[config.mk]
export PLATFORM = ihp-sg13g2
export DESIGN_NAME = prsc_column_requant_stream
export DESIGN_NICKNAME = d
export VERILOG_FILES = /design/src/rtl/prsc_column_requant_stream_pkg.sv /design/src/rtl/prsc_column_requant_stream_fifo.sv /design/src/rtl/prsc_column_requant_stream.sv
export SDC_FILE = /design/constraint.sdc
export NUM_CORES = 1
export LEC_CHECK = 0
export BUFFER_PORTS_ARGS = -buffer_cell sg13g2_buf_2
export CORE_UTILIZATION = 30
export CTS_BUF_LIST = sg13g2_buf_4
export CTS_CLUSTER_SIZE = 8
export DETAILED_ROUTE_END_ITERATION = 8
export PLACE_DENSITY = 0.47
export SYNTH_ARGS = -nofsm -noshare
export SYNTH_HDL_FRONTEND = slang
export SYNTH_SLANG_ARGS = --single-unit
[constraint.sdc]
create_clock -name clk_i -period 2.4 [get_ports clk_i]
set_clock_uncertainty 0.1 [all_clocks]
set_input_delay 0.24 -clock clk_i [delete_from_list [all_inputs] [get_ports clk_i]]
set_output_delay 0.24 -clock clk_i [all_outputs]
set_load 0.01 [all_outputs]
[src/rtl/prsc_column_requant_stream_pkg.sv]
// Shared sizing and requantization helpers for the overlap-add output path.
// Column geometry is derived from the core/kernel/stride setup so it tracks the overlap stage.
package prsc_column_requant_stream_pkg;

    localparam int PIX_WIDTH    = 8;
    localparam int CORE_IN_SIZE = 2;
    localparam int KERNEL_SIZE  = 4;
    localparam int STRIDE       = 2;

    typedef logic signed [2*PIX_WIDTH-1:0] acc_pix_t;
    typedef logic        [PIX_WIDTH-1:0]   pix_t;
    typedef logic signed [2*PIX_WIDTH:0]   ext_pix_t;

    function automatic int size_of_prsc_input(input int core_in, input int kernel);
        return core_in * kernel;
    endfunction

    function automatic int size_of_prsc_output(input int core_in, input int kernel, input int stride);
        return (core_in - 1) * stride + kernel;
    endfunction

    localparam int SIZE_OF_PRSC_INPUT  = size_of_prsc_input(CORE_IN_SIZE, KERNEL_SIZE);
    localparam int SIZE_OF_PRSC_OUTPUT = size_of_prsc_output(CORE_IN_SIZE, KERNEL_SIZE, STRIDE);

    localparam ext_pix_t SAT_MAX = {{(PIX_WIDTH+2){1'b0}}, {(PIX_WIDTH-1){1'b1}}};
    localparam ext_pix_t SAT_MIN = {{(PIX_WIDTH+2){1'b1}}, {(PIX_WIDTH-1){1'b0}}};
    localparam ext_pix_t RND_ONE = {{(2*PIX_WIDTH){1'b0}}, 1'b1};

    // One extra bit of headroom keeps the rounding add from wrapping.
    function automatic pix_t sat_round(input acc_pix_t x, input logic [7:0] sh, input logic relu);
        ext_pix_t xe;
        ext_pix_t rnd;
        ext_pix_t y;
        xe  = {x[2*PIX_WIDTH-1], x};
        rnd = '0;
        if (sh != 8'd0) rnd = RND_ONE <<< (sh - 8'd1);
        y = (xe + rnd) >>> sh;
        if (y > SAT_MAX)      y = SAT_MAX;
        else if (y < SAT_MIN) y = SAT_MIN;
        if (relu && y[2*PIX_WIDTH]) y = '0;
        return y[PIX_WIDTH-1:0];
    endfunction

endpackage

[src/rtl/prsc_column_requant_stream_fifo.sv]
// Generic synchronous FIFO with occupancy; a write into a full FIFO succeeds only alongside a read.
// Head data reads as zero while empty so downstream never sees stale entries.
module col_sync_fifo #(
    parameter int WIDTH = 8,
    parameter int DEPTH = 4
) (
    input  logic                           clk_i,
    input  logic                           rst_i,
    input  logic                           wr_en_i,
    input  logic [WIDTH-1:0]               wr_data_i,
    input  logic                           rd_en_i,
    output logic [WIDTH-1:0]               rd_data_o,
    output logic                           full_o,
    output logic                           empty_o,
    output logic [$clog2(DEPTH+1)-1:0]     count_o
);
    localparam int PTR_W = (DEPTH > 1) ? $clog2(DEPTH) : 1;
    localparam int CNT_W = $clog2(DEPTH+1);

    logic [WIDTH-1:0] mem_q [DEPTH];
    logic [PTR_W-1:0] wr_ptr_q, wr_ptr_d, rd_ptr_q, rd_ptr_d;
    logic [CNT_W-1:0] count_q, count_d;
    logic             do_wr, do_rd;

    assign full_o    = (count_q == CNT_W'(DEPTH));
    assign empty_o   = (count_q == '0);
    assign count_o   = count_q;
    assign do_rd     = rd_en_i & ~empty_o;
    assign do_wr     = wr_en_i & (~full_o | do_rd);
    assign rd_data_o = empty_o ? '0 : mem_q[rd_ptr_q];

    always_comb begin
        wr_ptr_d = wr_ptr_q;
        rd_ptr_d = rd_ptr_q;
        count_d  = count_q;
        if (do_wr) wr_ptr_d = (wr_ptr_q == PTR_W'(DEPTH-1)) ? '0 : wr_ptr_q + 1'b1;
        if (do_rd) rd_ptr_d = (rd_ptr_q == PTR_W'(DEPTH-1)) ? '0 : rd_ptr_q + 1'b1;
        case ({do_wr, do_rd})
            2'b10:   count_d = count_q + 1'b1;
            2'b01:   count_d = count_q - 1'b1;
            default: count_d = count_q;
        endcase
    end

    always_ff @(posedge clk_i or negedge rst_i) begin
        if (!rst_i) begin
            wr_ptr_q <= '0;
            rd_ptr_q <= '0;
            count_q  <= '0;
        end else begin
            wr_ptr_q <= wr_ptr_d;
            rd_ptr_q <= rd_ptr_d;
            count_q  <= count_d;
        end
    end

    always_ff @(posedge clk_i) begin
        if (do_wr) mem_q[wr_ptr_q] <= wr_data_i;
    end

endmodule

[src/rtl/prsc_column_requant_stream.sv]
// Requantizes overlap-add columns to PIX_WIDTH, tags tile ends and streams them out via a FIFO.
// The upstream cannot stall, so a full FIFO drops columns and raises a sticky overflow flag.
module prsc_column_requant_stream
    import prsc_column_requant_stream_pkg::*;
#(
    parameter int COL_LEN       = SIZE_OF_PRSC_OUTPUT,
    parameter int COLS_PER_TILE = SIZE_OF_PRSC_OUTPUT,
    parameter int FIFO_DEPTH    = 4,
    parameter int SHIFT_W       = 4
) (
    input  logic                                clk_i,
    input  logic                                rst_i,
    input  logic                                en_i,
    input  logic                                valid_i,
    input  logic [2*PIX_WIDTH*COL_LEN-1:0]      column_i,
    input  logic [SHIFT_W-1:0]                  shift_i,
    input  logic                                relu_en_i,
    input  logic                                clear_i,
    output logic [PIX_WIDTH*COL_LEN-1:0]        m_data_o,
    output logic                                m_valid_o,
    output logic                                m_last_o,
    input  logic                                m_ready_i,
    output logic                                overflow_o,
    output logic [$clog2(FIFO_DEPTH+1)-1:0]     fill_o
);
    localparam int OUT_W = PIX_WIDTH * COL_LEN;
    localparam int CNT_W = (COLS_PER_TILE > 1) ? $clog2(COLS_PER_TILE) : 1;

    logic             accept;
    logic             s1_vld_q, s1_vld_d;
    logic [OUT_W-1:0] s1_data_q, s1_data_d;
    logic             s1_last_q, s1_last_d;
    logic [CNT_W-1:0] cnt_q, cnt_d;
    logic             ovf_q, ovf_d;
    logic             full, empty, push, pop, drop;
    logic [OUT_W:0]   head;

    assign accept = en_i & valid_i;
    assign pop    = m_valid_o & m_ready_i;
    assign push   = s1_vld_q & (~full | pop);
    assign drop   = s1_vld_q & full & ~pop;

    always_comb begin
        s1_vld_d  = accept;
        s1_data_d = s1_data_q;
        s1_last_d = s1_last_q;
        if (accept) begin
            for (int k = 0; k < COL_LEN; k++) begin
                s1_data_d[k*PIX_WIDTH +: PIX_WIDTH] =
                    sat_round(column_i[k*2*PIX_WIDTH +: 2*PIX_WIDTH], 8'(shift_i), relu_en_i);
            end
            s1_last_d = (cnt_q == CNT_W'(COLS_PER_TILE-1));
        end
    end

    // Dropped columns still advance the counter so tile framing stays aligned.
    always_comb begin
        cnt_d = cnt_q;
        if (clear_i)     cnt_d = '0;
        else if (accept) cnt_d = (cnt_q == CNT_W'(COLS_PER_TILE-1)) ? '0 : cnt_q + 1'b1;
        ovf_d = clear_i ? 1'b0 : (ovf_q | drop);
    end

    always_ff @(posedge clk_i or negedge rst_i) begin
        if (!rst_i) begin
            s1_vld_q  <= 1'b0;
            s1_data_q <= '0;
            s1_last_q <= 1'b0;
            cnt_q     <= '0;
            ovf_q     <= 1'b0;
        end else begin
            s1_vld_q  <= s1_vld_d;
            s1_data_q <= s1_data_d;
            s1_last_q <= s1_last_d;
            cnt_q     <= cnt_d;
            ovf_q     <= ovf_d;
        end
    end

    col_sync_fifo #(
        .WIDTH (OUT_W + 1),
        .DEPTH (FIFO_DEPTH)
    ) u_fifo (
        .clk_i     (clk_i),
        .rst_i     (rst_i),
        .wr_en_i   (push),
        .wr_data_i ({s1_last_q, s1_data_q}),
        .rd_en_i   (pop),
        .rd_data_o (head),
        .full_o    (full),
        .empty_o   (empty),
        .count_o   (fill_o)
    );

    assign m_valid_o  = ~empty;
    assign m_data_o   = head[OUT_W-1:0];
    assign m_last_o   = head[OUT_W];
    assign overflow_o = ovf_q;

endmodule

# Word level (Yosys, flattened, before mapping)
# Memories as Yosys holds them, arrays and structs flattened.
# Index checks and enable logic that the tools add are counted.
[op_classes]
addsub = 12
mul = 0
n_div = 0
n_lt_le_gt_ge = 12
eq_ne = 6
shifts = 7
muxes = 36
bitwise_logic = 13
n_reduce_logical = 10
[op_table]
columns = ["cell", "count"]
rows = [
  ["$mux 17", 20],
  ["$add 16x17->17", 6],
  ["$gt 17x8->1 const B", 6],
  ["$lt 17x8->1 const B", 6],
  ["$sshr 17x4->17", 6],
  ["$mux 49", 1],
  ["$mux 8", 6],
  ["$sshl 2x8->17 const A", 1],
  ["$mux 3", 3],
  ["$and 1x1->1", 7],
  ["$add 3x1->3 const B", 2],
  ["$eq 2x2->1 const B", 3],
  ["$eq 3x3->1 const B", 2],
  ["$logic_and 1x1->1", 6],
  ["$pmux 3 s2", 1],
  ["$sub 4x1->5 const B", 1],
  ["$add 2x1->2 const B", 2],
  ["$mux 2", 2],
  ["$reduce_bool 2->1", 2],
  ["$reduce_bool 4->1", 1],
  ["$logic_not 3->1", 1],
  ["$mux 1", 3],
  ["$not 1->1", 3],
  ["$or 1x1->1", 3],
  ["2 further kinds", 2],
]
[word_totals]
regBits = 61
latchBits = 0
ram_bits = 196
mem_bits_ro = 0
inputBits = 107
wordCells = 105
mem_count = 1
[memory_table]
columns = ["name", "words", "word_bits", "rd", "rd_ports_with_merged_regs", "write_ports", "line_no", "source"]
rows = [
  ["u_fifo.mem_q", 4, 49, 1, 0, 1, "prsc_column_requant_stream_fifo.sv:20", "logic [WIDTH-1:0] mem_q [DEPTH];"],
]

# Logic depth before layout (Yosys ltp)
# Gate-level depths: netlist of run 1.
[depth]
ltp_word = 12
mapped_depth = 22
depth_no_buf = 13

# Modules after synthesis
# Synthesis of run 1 repeated with hierarchy kept, for this count alone.
[hier_totals]
hier_cells = 3004
area_unflattened_um2 = 43219.9
[modules_own_cells]
columns = ["mod", "instances", "cells_per_inst", "area_each_um2"]
rows = [
  ["prsc_column_requant_stream", 1, 2421, 26124.6],
  ["col_sync_fifo", 1, 583, 17095.2],
]

# Worst setup path after synthesis of run 1
# No wires, ideal clock.
[synth_path]
kind = "input port to flip-flop"
start = "in shift_i[2]"
end = "reg s1_data_q[6]"
setup_ns = 0.138
arrival_time_ns = 2.374
t_required_ns = 2.162
setup_slack_ns = -0.212
cell_stages = 21
n_path_buf = 8
cell_sequence = "buf_8 > buf_16 > nor2b_1 > buf_4 > a21o_1 > a22oi_1 > or2_1 > buf_4 > a221oi_1 > buf_4 > a221oi_1 > buf_4 > nand2b_1 > a221oi_1 > and4_1 > buf_2 > nand3_1 > nor4_2 > buf_4 > a21oi_1 > a221oi_1"
[synth_via]
elab_chain_cells = 12
word_cells_on_any_way = 14
[synth_lines]
columns = ["element", "line_no", "source"]
rows = [
  ["start, declared", "prsc_column_requant_stream.sv:16", "input logic [SHIFT_W-1:0] shift_i,"],
  ["$sub 4x1->5", "prsc_column_requant_stream_pkg.sv:36", "if (sh != 8'd0) rnd = RND_ONE <<< (sh - 8'd1);"],
  ["$sshl 2x8->17", "prsc_column_requant_stream_pkg.sv:36", ""],
  ["$mux 17", "prsc_column_requant_stream_pkg.sv:36", ""],
  ["$mux 17", "prsc_column_requant_stream.sv:47", "if (accept) begin"],
  ["$add 16x17->17", "prsc_column_requant_stream_pkg.sv:37", "y = (xe + rnd) >>> sh;"],
  ["$sshr 17x4->17 (*)", "prsc_column_requant_stream_pkg.sv:37", ""],
  ["$lt 17x8->1", "prsc_column_requant_stream_pkg.sv:39", "else if (y < SAT_MIN) y = SAT_MIN;"],
  ["$mux 17", "prsc_column_requant_stream_pkg.sv:39", ""],
  ["$mux 17 (*)", "prsc_column_requant_stream_pkg.sv:38", "if (y > SAT_MAX) y = SAT_MAX;"],
  ["$mux 17 (*)", "prsc_column_requant_stream.sv:47", ""],
  ["$logic_and 1x1->1", "prsc_column_requant_stream_pkg.sv:40", "if (relu && y[2*PIX_WIDTH]) y = '0;"],
  ["$mux 8 (*)", "prsc_column_requant_stream_pkg.sv:40", ""],
  ["end signal, assigned", "prsc_column_requant_stream.sv:73", "s1_data_q <= s1_data_d;"],
  ["end, declared", "prsc_column_requant_stream.sv:31", "logic [OUT_W-1:0] s1_data_q, s1_data_d;"],
]
# Every way passes the cells marked *; elsewhere a longest branch is shown, timed or not. The select of a mux whose other input is x is not followed.
# A chain may end at the register's enable or synchronous reset.

# Worst setup path after layout of run 1
[layout_path]
start = "in shift_i[0]"
end = "reg s1_data_q[25]"
# Same word-level chain as after synthesis.

==> results of run 1 <==
## kinds of logic (layout without fill, tap and decap cells)
kind of cell	after synthesis	count (layout)	synth area share
and+or+nand+nor	1032	1032	0.217
AOI/OAI and AO/OA	734	734	0.179
buffers and inverters	534	1603	0.113
muxes	322	322	0.165
DFF	257	257	0.294
xor gates and xnor gates	97	97	0.0328
other	1	196	0.000169
## registers in the layout (all words and copies together), names as in the netlist
register	count
u_fifo.mem_q	196
s1_data_q	48
cnt_q	3
u_fifo.count_o	3
u_fifo.rd_ptr_q	2
u_fifo.wr_ptr_q	2
overflow_o	1
s1_last_q	1
s1_vld_q	1
## placed cells by master (no fill, tap or decap), types with 64 or more instances in the layout
cell | synthesis | final
buf_1 | 299 | 958
buf_2 | 77 | 356
o21ai_1 | 275 | 275
mux2_1 | 261 | 258
dfrbpq_1 | 257 | 257
nand2_1 | 242 | 233
tiehi | 1 | 196
nor2_1 | 209 | 194
a21oi_1 | 206 | 173
a221oi_1 | 115 | 115
buf_4 | 48 | 106
inv_1 | 81 | 97
nand3_1 | 96 | 96
xnor2_1 | 88 | 88
a22oi_1 | 70 | 70
buf_8 | 21 | 68
nor2b_1 | 70 | 64
## layer usage
| layer | share of wire | vias up |
|---|---|---|
| Metal4 | 0.045 | 16 |
| Metal1 | - | 13051 |
| Metal5 | 0.0011 | - |
| Metal3 | 0.47 | 793 |
| Metal2 | 0.49 | 12064 |
## where the power goes
| part | switching, mW | total (mW) | internal [mW] |
|---|---|---|---|
| Sequential | 0.668 | 8.69 | 8.02 |
| Clock | 1.04 | 1.95 | 0.903 |
| Combinational | 2.72 | 6.25 | 3.52 |
| Total | 4.43 | 16.9 | 12.4 |
## stage by stage
step	area (sq um)	setup TNS, ns
2_1_floorplan	44500	-3.42
3_3_place_gp	50700	-29.12
3_5_place_dp	50700	-30.14
4_1_cts	53300	-1.54
5_1_grt	54400	-8.70
6_report	54400	-4.39
## cell usage after synthesis, types with 4 or more instances
cell / count
a21o_1: 57
a21oi_1: 206
a21oi_2: 11
a221oi_1: 115
a22oi_1: 70
and2_1: 68
and3_1: 32
and4_1: 15
buf_1: 299
buf_16: 7
buf_2: 77
buf_4: 48
buf_8: 21
dfrbpq_1: 257
inv_1: 81
mux2_1: 261
mux4_1: 61
nand2_1: 242
nand2_2: 4
nand2b_1: 44
nand3_1: 96
nand3b_1: 46
nand4_1: 24
nor2_1: 209
nor2_2: 9
nor2b_1: 70
nor3_1: 64
nor3_2: 4
nor4_1: 28
nor4_2: 7
o21ai_1: 275
or2_1: 31
or3_1: 18
or4_1: 15
xnor2_1: 88
xor2_1: 9
## path summary, 6_finish.rpt
path                                     start                   to  slack (ns)  depth (start not counted)
max reg2reg                  u_fifo.count_o[0]  u_fifo.mem_q[1][16]        0.58                          8
min                                       en_i        s1_data_q[39]        0.15                          4
max in group asynchronous                rst_i        s1_data_q[22]        1.28                          5
max                                 shift_i[0]        s1_data_q[25]       -0.22                         24
min reg2reg                u_fifo.mem_q[3][35]  u_fifo.mem_q[3][35]        0.19                          2
min in group asynchronous                rst_i        s1_data_q[36]        0.37                          2
## timing repair
action	4_1_cts	5_1_grt
setup endpoints to repair	42	42
setup buffers	108	84
hold buffers	4	0
hold endpoints to repair	9	0
pin swaps	142	174
resized for setup	124	106
## tightest hold or removal path, stage by stage
cell,delay (ns)
buf_2,0.06
nand2_1,0.15
a22oi_1,0.12
inv_1,0.03
## layout make-up
| class | count | area [sq um] | share of cell area |
|---|---|---|---|
| multi-input combinational | 2185 | 26100 | 0.479 |
| timing repair buffer | 1444 | 13000 | 0.238 |
| sequential | 257 | 12600 | 0.231 |
| tie | 196 | 1420 | 0.0261 |
| clock buffer | 57 | 827 | 0.0152 |
| inverter | 82 | 450 | 0.00827 |
| clock inverter | 20 | 122 | 0.00223 |
==> impl_metrics.tcl, run 1 <==
set metrics [dict create \
    grtUsagemetal4 0.00232 \
    drtAntennaViolNets 0 \
    p_leak_nw 5670 \
    hold_path.class "input port to register" \
    top_usage_layer "Metal2" \
    fin_cells 4241 \
    cts_tree "done" \
    wirelength_metal2_um 66300 \
    metal2_usage 0.234 \
    cts.clk_slew.worst_paths_ns 0.05 \
    startpoint_type "input port" \
    crit_slowest_cell "a221oi_1" \
    period_minus_slack_ns 2.62 \
    route.detailed.drc 0 \
    ys_seq_elements 257 \
    final_hold_viol_count 0 \
    worstPathArrival_ns 2.81 \
    num_vias 25924 \
    fmax_mhz 382 \
    dr.pass1.iters 5 \
    netlist_instances 2977 \
    drv_fanout 0 \
    routed_wl_um 136000 \
    clock_sinks 257 \
    fin_nets 4323 \
    rsz0062_at_grt "true" \
    cpLargestDelayFamily "buffers and inverters" \
    io_buffers 160 \
    placementRows 99 \
    netlist_area_sq_um 42900 \
    layout-drive-gt1-share 0.166 \
    dr_wl_metal3_um 63100 \
    fillCellCount 9331 \
    h-tree-depth 3 \
    die_y_um 413 \
    failed_checks "negative setup slack" \
    routedWlPerCell_um 32.0 \
    layout_setup_ws_ns -0.219 \
    dp.cells 3984 \
    period_share 1.09 \
    ys_warn_count 1 \
    die-area_sq_um 171000 \
    seq_area_frac_synth 0.294 \
    area_growth_pct 26.9 \
    path_cells "buf_16 > buf_1 > nand2_2 > buf_2 > o21ai_1 > buf_2 > a221oi_1 > buf_2 > a22oi_1 > buf_8 > buf_1 > buf_8 > a21oi_2 > buf_1 > buf_1 > nand3_1 > a221oi_1 > buf_2 > nor2_2 > o21ai_1 > nand4_1 > buf_4 > a221oi_1 > o21ai_1" \
    metal4_wirelength_um 6120 \
    worstSetupPathType "input port to register" \
    drt_iter0_drc 1735 \
    synthDistinctLibCells 42 \
    avgViaCountPerCell 6.11 \
    cts_root_buf "buf_4" \
    max_slew.worst_pin.slew_ns 0.491 \
    post-place-ws_ns -0.834 \
    grt_usage 0.100 \
    taps 0 \
    place.gp.congestion 0.528 \
    maxCapViolations 0 \
    grt_util_metal3 0.169 \
    power.density_nw_per_um2 310 \
    cts_made_buffers 50 \
    syn_area_per_cell_sq_um 14.4 \
    grt_pass1_wl_um 197000 \
    path_max_fanout 8 \
    core_area_sq_um 141000 \
    grt_pass1_vias 26335 \
    grt_max_degree 9 \
    slew_violations 0 \
    io_pins 161 \
    critPathBufInv 12 \
    fin_util 0.385 \
    yosys-top-cells-area "dfrbpq_1 (29%), mux2_1 (11%), o21ai_1 (5.8%)" \
    clockBufferDepth 3 \
    synth_top_area_share 0.294 \
    slew_headroom 0.804 \
    cp_slowest_stage_delay_ns 0.18 \
    antenna_found_initial 0 \
    grt-ovfl-total 0 \
    cp.required_ns 2.59 \
    yosysTopAreaCell "dfrbpq_1" \
    p_total_mw 16.9 \
    synth_ff_type "dfrbpq_1" \
    holdWs_ns 0.148 \
    clock_latency_ns 0.42 \
    peakVddDrop_v 0.00531 \
    die_w_um 413 \
    setup_viol 42 \
    end_kind "register" \
    start_util 0.303 \
    status "finished with violations" \
    n_antenna_cell 0 \
    hpwl_um 113000 \
]
No activity file was read; power rests on OpenSTA's default activity.
==> run 2, diff against run 1 <==
--- a/config.mk
+++ b/config.mk
@@ -6,11 +6,11 @@
 export NUM_CORES = 1
 export LEC_CHECK = 0
 export BUFFER_PORTS_ARGS = -buffer_cell sg13g2_buf_2
-export CORE_UTILIZATION = 30
+export CORE_UTILIZATION = 45
 export CTS_BUF_LIST = sg13g2_buf_4
 export CTS_CLUSTER_SIZE = 8
 export DETAILED_ROUTE_END_ITERATION = 8
-export PLACE_DENSITY = 0.47
+export PLACE_DENSITY = 0.66
 export SYNTH_ARGS = -nofsm -noshare
 export SYNTH_HDL_FRONTEND = slang
 export SYNTH_SLANG_ARGS = --single-unit
==> run 2 against run 1 <==
  * The run still ends with negative setup slack unresolved
  * Maximum frequency is 0.46% higher
  * Clock-buffer cell count is 8 lower
  * Sequential share of layout area is 0.67 points higher
  * Worst setup slack better by 0.012 ns
==> impl_metrics.tcl, run 2 (synthesized netlist as in run 1, its figures left out) <==
set metrics [dict create \
    period_minus_slack_ns 2.61 \
    cts_root_buf "buf_4" \
    dp.cells 3898 \
    rr_worst_depth 8 \
    antenna_found_initial 0 \
    p_leak_nw 2860 \
    path_cells "buf_16 > buf_16 > buf_8 > nand2_2 > o21ai_1 > a221oi_1 > buf_2 > a22oi_1 > buf_8 > buf_8 > a21oi_2 > nor4_2 > buf_1 > nor4_2 > a221oi_1 > and4_1 > nand3b_1 > nor4_2 > buf_2 > o21ai_1 > nand3_1" \
    cts.clk_slew.worst_paths_ns 0.05 \
    grt-ovfl-total 0 \
    routed_wl_um 124000 \
    max_slew.worst_pin.slew_ns 0.525 \
    start_util 0.455 \
    multi_input_area_sq_um 25900 \
    fin_nets 4234 \
    core_area_sq_um 94400 \
    area_growth_pct 23.4 \
    taps 0 \
    slew_violations 0 \
    reg_top3 "u_fifo.mem_q: 196 flops, s1_data_q: 48 flops" \
    maxCapViolations 0 \
    placementRows 81 \
    timing.rr.start "u_fifo.count_o[0]" \
    period_share 1.09 \
    regMostFlops "u_fifo.mem_q" \
    clock_sinks 257 \
    grt_pass1_vias 25806 \
    status "finished with violations" \
    layout-drive-gt1-share 0.145 \
    r2r-end "u_fifo.mem_q[1][25]" \
    startpoint_type "input port" \
    hold_depth 5 \
    p_total_mw 16.6 \
    failed_checks "negative setup slack" \
    route.detailed.drc 0 \
    drtAntennaViolNets 0 \
    placed_area_sq_um 49800 \
    clock_latency_ns 0.39 \
    routedWlPerCell_um 29.9 \
    avgViaCountPerCell 6.47 \
    final_cell_mix "buf_1 (935), buf_2 (324), o21ai_1 (275), mux2_1 (257), dfrbpq_1 (257)" \
    whs_endpoint "s1_data_q[40]" \
    grt_pass1_wl_um 184000 \
    fin_area_sq_um 52900 \
    rrSetupSlack_ns 0.51 \
    end_kind "register" \
    die-area_sq_um 118000 \
    drv_fanout 0 \
    largest_reg_flops 196 \
    num_vias 26825 \
    seqCellArea_sq_um 12600 \
    place.gp.congestion 0.604 \
    layout_setup_ws_ns -0.207 \
    die_w_um 344 \
    cts_tree "done" \
    worstPathArrival_ns 2.75 \
    clockBufferDepth 3 \
    h-tree-depth 3 \
    cts_made_buffers 49 \
    final_hold_viol_count 0 \
    cp.required_ns 2.55 \
    grt_usage 0.132 \
    power.density_nw_per_um2 313 \
    crit_slowest_cell "a221oi_1" \
    n_antenna_cell 0 \
    slew_headroom 0.791 \
    die_y_um 344 \
    fmax_mhz 384 \
    hold_start "relu_en_i" \
    hold_path.class "input port to register" \
    fin_cells 4145 \
    rsz0062_at_grt "true" \
    final_common_cell "buf_1" \
    worstSetupPathType "input port to register" \
    grt_max_degree 9 \
    peakVddDrop_v 0.00594 \
    drt_iter0_drc 2637 \
    path_max_fanout 7 \
    dr.pass1.iters 5 \
    io_buffers 160 \
    setup_viol 42 \
    io_pins 161 \
    fillCellCount 5397 \
    hpwl_um 102000 \
    cp_slowest_stage_delay_ns 0.26 \
]
## run 2: cell types whose count changed in the layout (fill, tap and decap cells not counted), sizes merged
cell | before | now
dlygate4sd3 | 4 | 3
buf | 1497 | 1402
## run 2: how the worst max path moves through the flow
stage,startpoint,endpoint,slack (ns),cells after the start
finish,shift_i[0],s1_data_q[28],-0.21,21
floorplan,shift_i[3],s1_data_q[19],-0.14,21
global placement,shift_i[0],s1_data_q[25],-0.73,18
global route,shift_i[0],s1_data_q[26],-0.29,26
CTS,shift_i[0],s1_data_q[24],-0.11,20
detailed placement,shift_i[0],s1_data_q[24],-0.79,18
## run 2: timing repair
action | CTS | global route
setup endpoints to repair | 42 | 42
hold endpoints to repair | 6 | 4
pin swaps | 135 | 114
gates resized for setup | 101 | 55
setup buffers | 119 | 65
hold buffers | 2 | 1
## run 2: cell type report
cell class / instances / share of cell area
sequential: 257 / 0.238
tie: 196 / 0.0269
multi-input combinational: 2185 / 0.489
inverter: 82 / 0.00850
timing repair buffer: 1356 / 0.222
clock buffer: 49 / 0.0134
clock inverter: 20 / 0.00240
## run 2: where the power goes
part	switching (mW)	internal, mW
Sequential	0.690	8.02
Combinational	2.68	3.42
Clock	0.976	0.786
## run 2: worst max-delay path, delay by kind of cell
kind                   cells  cell delay, ns
and+or+nand+nor            7            0.88
AOI/OAI and AO/OA          6            0.82
buffers and inverters      8            0.80
## run 2: routing by layer
layer | wire length [um] | part of all wire | global-route usage | vias to the layer above
Metal5 | 572 | 0.0046 | 0.000437 | -
Metal2 | 56600 | 0.46 | 0.313 | 12275
Metal1 | - | - | - | 12865
Metal4 | 12300 | 0.099 | 0.0139 | 72
Metal3 | 54600 | 0.44 | 0.211 | 1613
## run 2: per-stage QoR
stage	setup slack (ns)	hold slack (ns)	setup TNS, ns	utilization
after detailed placement	-0.791	0.182	-27.56	0.527
after global placement	-0.733	0.177	-24.90	0.527
after global routing	-0.286	0.173	-9.70	0.561
final	-0.207	0.186	-5.50	0.561
after CTS	-0.106	0.00581	-2.30	0.553
after floorplan	-0.139	0.162	-3.42	-
==> run 3, diff against run 2 <==
--- a/config.mk
+++ b/config.mk
@@ -8,9 +8,11 @@
 export BUFFER_PORTS_ARGS = -buffer_cell sg13g2_buf_2
 export CORE_UTILIZATION = 45
 export CTS_BUF_LIST = sg13g2_buf_4
+export CTS_CLUSTER_DIAMETER = 60
 export CTS_CLUSTER_SIZE = 8
 export DETAILED_ROUTE_END_ITERATION = 8
 export PLACE_DENSITY = 0.66
 export SYNTH_ARGS = -nofsm -noshare
 export SYNTH_HDL_FRONTEND = slang
 export SYNTH_SLANG_ARGS = --single-unit
+export TNS_END_PERCENT = 50
==> run 3 against run 2 <==
  * The run still ends with negative setup slack unresolved
  * First-iteration DRC count shrank 13%
  * Largest cell class unchanged
  * Hold slack got worse by 0.047 ns
  * Critical endpoint is now s1_data_q[43]
  * Critical path type unchanged
  * Clock-buffer cell count is the same
  * Final area is 0.70% lower
  * Sequential power barely moved
  * Largest power group unchanged
==> impl_metrics.tcl, run 3 (synthesized netlist as in run 1, its figures left out) <==
set metrics [dict create \
    status "finished with violations" \
    failed_checks "negative setup slack" \
    num_vias 26534 \
    grt-ovfl-total 0 \
    placementRows 81 \
    p_total_mw 16.5 \
    n_antenna_cell 0 \
    worstPathArrival_ns 2.82 \
    slew_violations 0 \
    peakVddDrop_v 0.00822 \
    timing.rr.start "u_fifo.count_o[0]" \
    grt_pass1_wl_um 184000 \
    post-place-ws_ns -0.758 \
    clock_latency_ns 0.38 \
    drt_iter0_drc 2288 \
    crit_start "shift_i[0]" \
    h-tree-depth 3 \
    start_util 0.455 \
    core_area_sq_um 94400 \
    power.density_nw_per_um2 314 \
    max_slew.worst_pin.slew_ns 0.540 \
    grt_max_degree 9 \
    cts.clk_slew.worst_paths_ns 0.05 \
    largest_reg_flops 196 \
    grt_usage 0.132 \
    place.gp.congestion 0.609 \
    end_kind "register" \
    drv_fanout 0 \
    final_common_cell "buf_1" \
    io_pins 161 \
    dr.pass1.iters 6 \
    startpoint_type "input port" \
    final_cell_mix "buf_1 (897), buf_2 (328), o21ai_1 (275), mux2_1 (261), dfrbpq_1 (257)" \
    path_cells "buf_16 > buf_16 > buf_16 > o21ai_1 > buf_1 > nand2_2 > a221oi_1 > buf_8 > buf_8 > o21ai_1 > buf_2 > and4_1 > nor3_2 > buf_1 > mux2_1 > a21o_1 > a221oi_1 > buf_1 > or3_1 > or4_1 > a21o_2 > o21ai_1" \
    cp.required_ns 2.55 \
    hold_path.class "input port to register" \
    layout_setup_ws_ns -0.266 \
    setup_viol 42 \
    hold_start "en_i" \
    worstSetupPathType "input port to register" \
    clockBufferDepth 3 \
    cp_slowest_stage_delay_ns 0.25 \
    layout-drive-gt1-share 0.139 \
    crit_slowest_cell "a221oi_1" \
    maxCapViolations 0 \
    io_buffers 160 \
    routed_wl_um 124000 \
    fin_util 0.557 \
    hpwl_um 102000 \
    regMostFlops "u_fifo.mem_q" \
    final_hold_viol_count 0 \
    rsz0062_at_grt "true" \
    period_minus_slack_ns 2.67 \
    avgViaCountPerCell 6.48 \
    p_leak_nw 2890 \
    die-area_sq_um 118000 \
    antenna_found_initial 0 \
    path_max_fanout 7 \
    period_share 1.11 \
    fin_nets 4197 \
    slew_headroom 0.785 \
    taps 0 \
    drtAntennaViolNets 0 \
    grt_pass1_vias 26174 \
    cts_root_buf "buf_4" \
    die_y_um 344 \
    fmax_mhz 375 \
    route.detailed.drc 0 \
    cts_made_buffers 42 \
    die_w_um 344 \
    cts_tree "done" \
    reg_top3 "u_fifo.mem_q: 196 flops, s1_data_q: 48 flops" \
    routedWlPerCell_um 30.2 \
    clock_sinks 257 \
    area_growth_pct 22.5 \
]
==> run 3: what timing repair did <==
action                     CTS  global route
setup buffers               99            46
hold endpoints to repair     6             2
setup endpoints to repair   42            42
hold buffers                 2             1
pin swaps                   73            84
resized for setup           66            50
==> run 3: power breakdown <==
group / internal, mW / switching, mW
Combinational: 3.43 / 2.65
Sequential: 8.01 / 0.704
Clock: 0.761 / 0.928
Total: 12.2 / 4.28
==> run 3: final timing paths <==
path	endpoint	slack [ns]	cells past startpoint
worst max-delay path	s1_data_q[43]	-0.27	22
worst min register to register	overflow_o	0.19	2
max in group asynchronous	s1_data_q[21]	1.15	5
worst max register to register	u_fifo.mem_q[0][22]	0.62	7
min in group asynchronous	s1_data_q[38]	0.38	2
worst min-delay path	s1_data_q[46]	0.14	4
==> run 3: stage by stage <==
stage                     cells  instance area (sq um)  setup TNS [ns]  hold WS, ns
after global placement     3907                  50000          -24.93        0.175
final                      4097                  52500           -7.86        0.139
after CTS                  4057                  52000           -3.52      0.00644
after detailed placement   3907                  50000          -27.42        0.177
after global routing       4097                  52500          -11.55        0.121
after floorplan            3172                  44400           -4.07        0.162
==> run 3: routing by layer <==
metal   track usage  wire (um)  up-vias
Metal1            -          -    12777
Metal2        0.304      55300    12127
Metal3        0.211      54100     1565
Metal4       0.0221      13200       65
Metal5      0.00102        844        -
==> run 3: layout make-up <==
class                   count  area, sq um
repair buffers           1326        11600
flip-flops and latches    257        12600
inverters                  82          448
multi-input cells        2185        25700
clock buffers              49          711
fillers                  5381        41800
tie cells                 196         1420
clock inverters             2         23.6
==> run 3: worst max-delay path: cells and delay by family <==
family / cells / cell delay [ns]
muxes: 1 / 0.11
AOI/OAI and AO/OA: 7 / 0.92
buffers and inverters: 9 / 0.90
and+or+nand+nor: 5 / 0.63
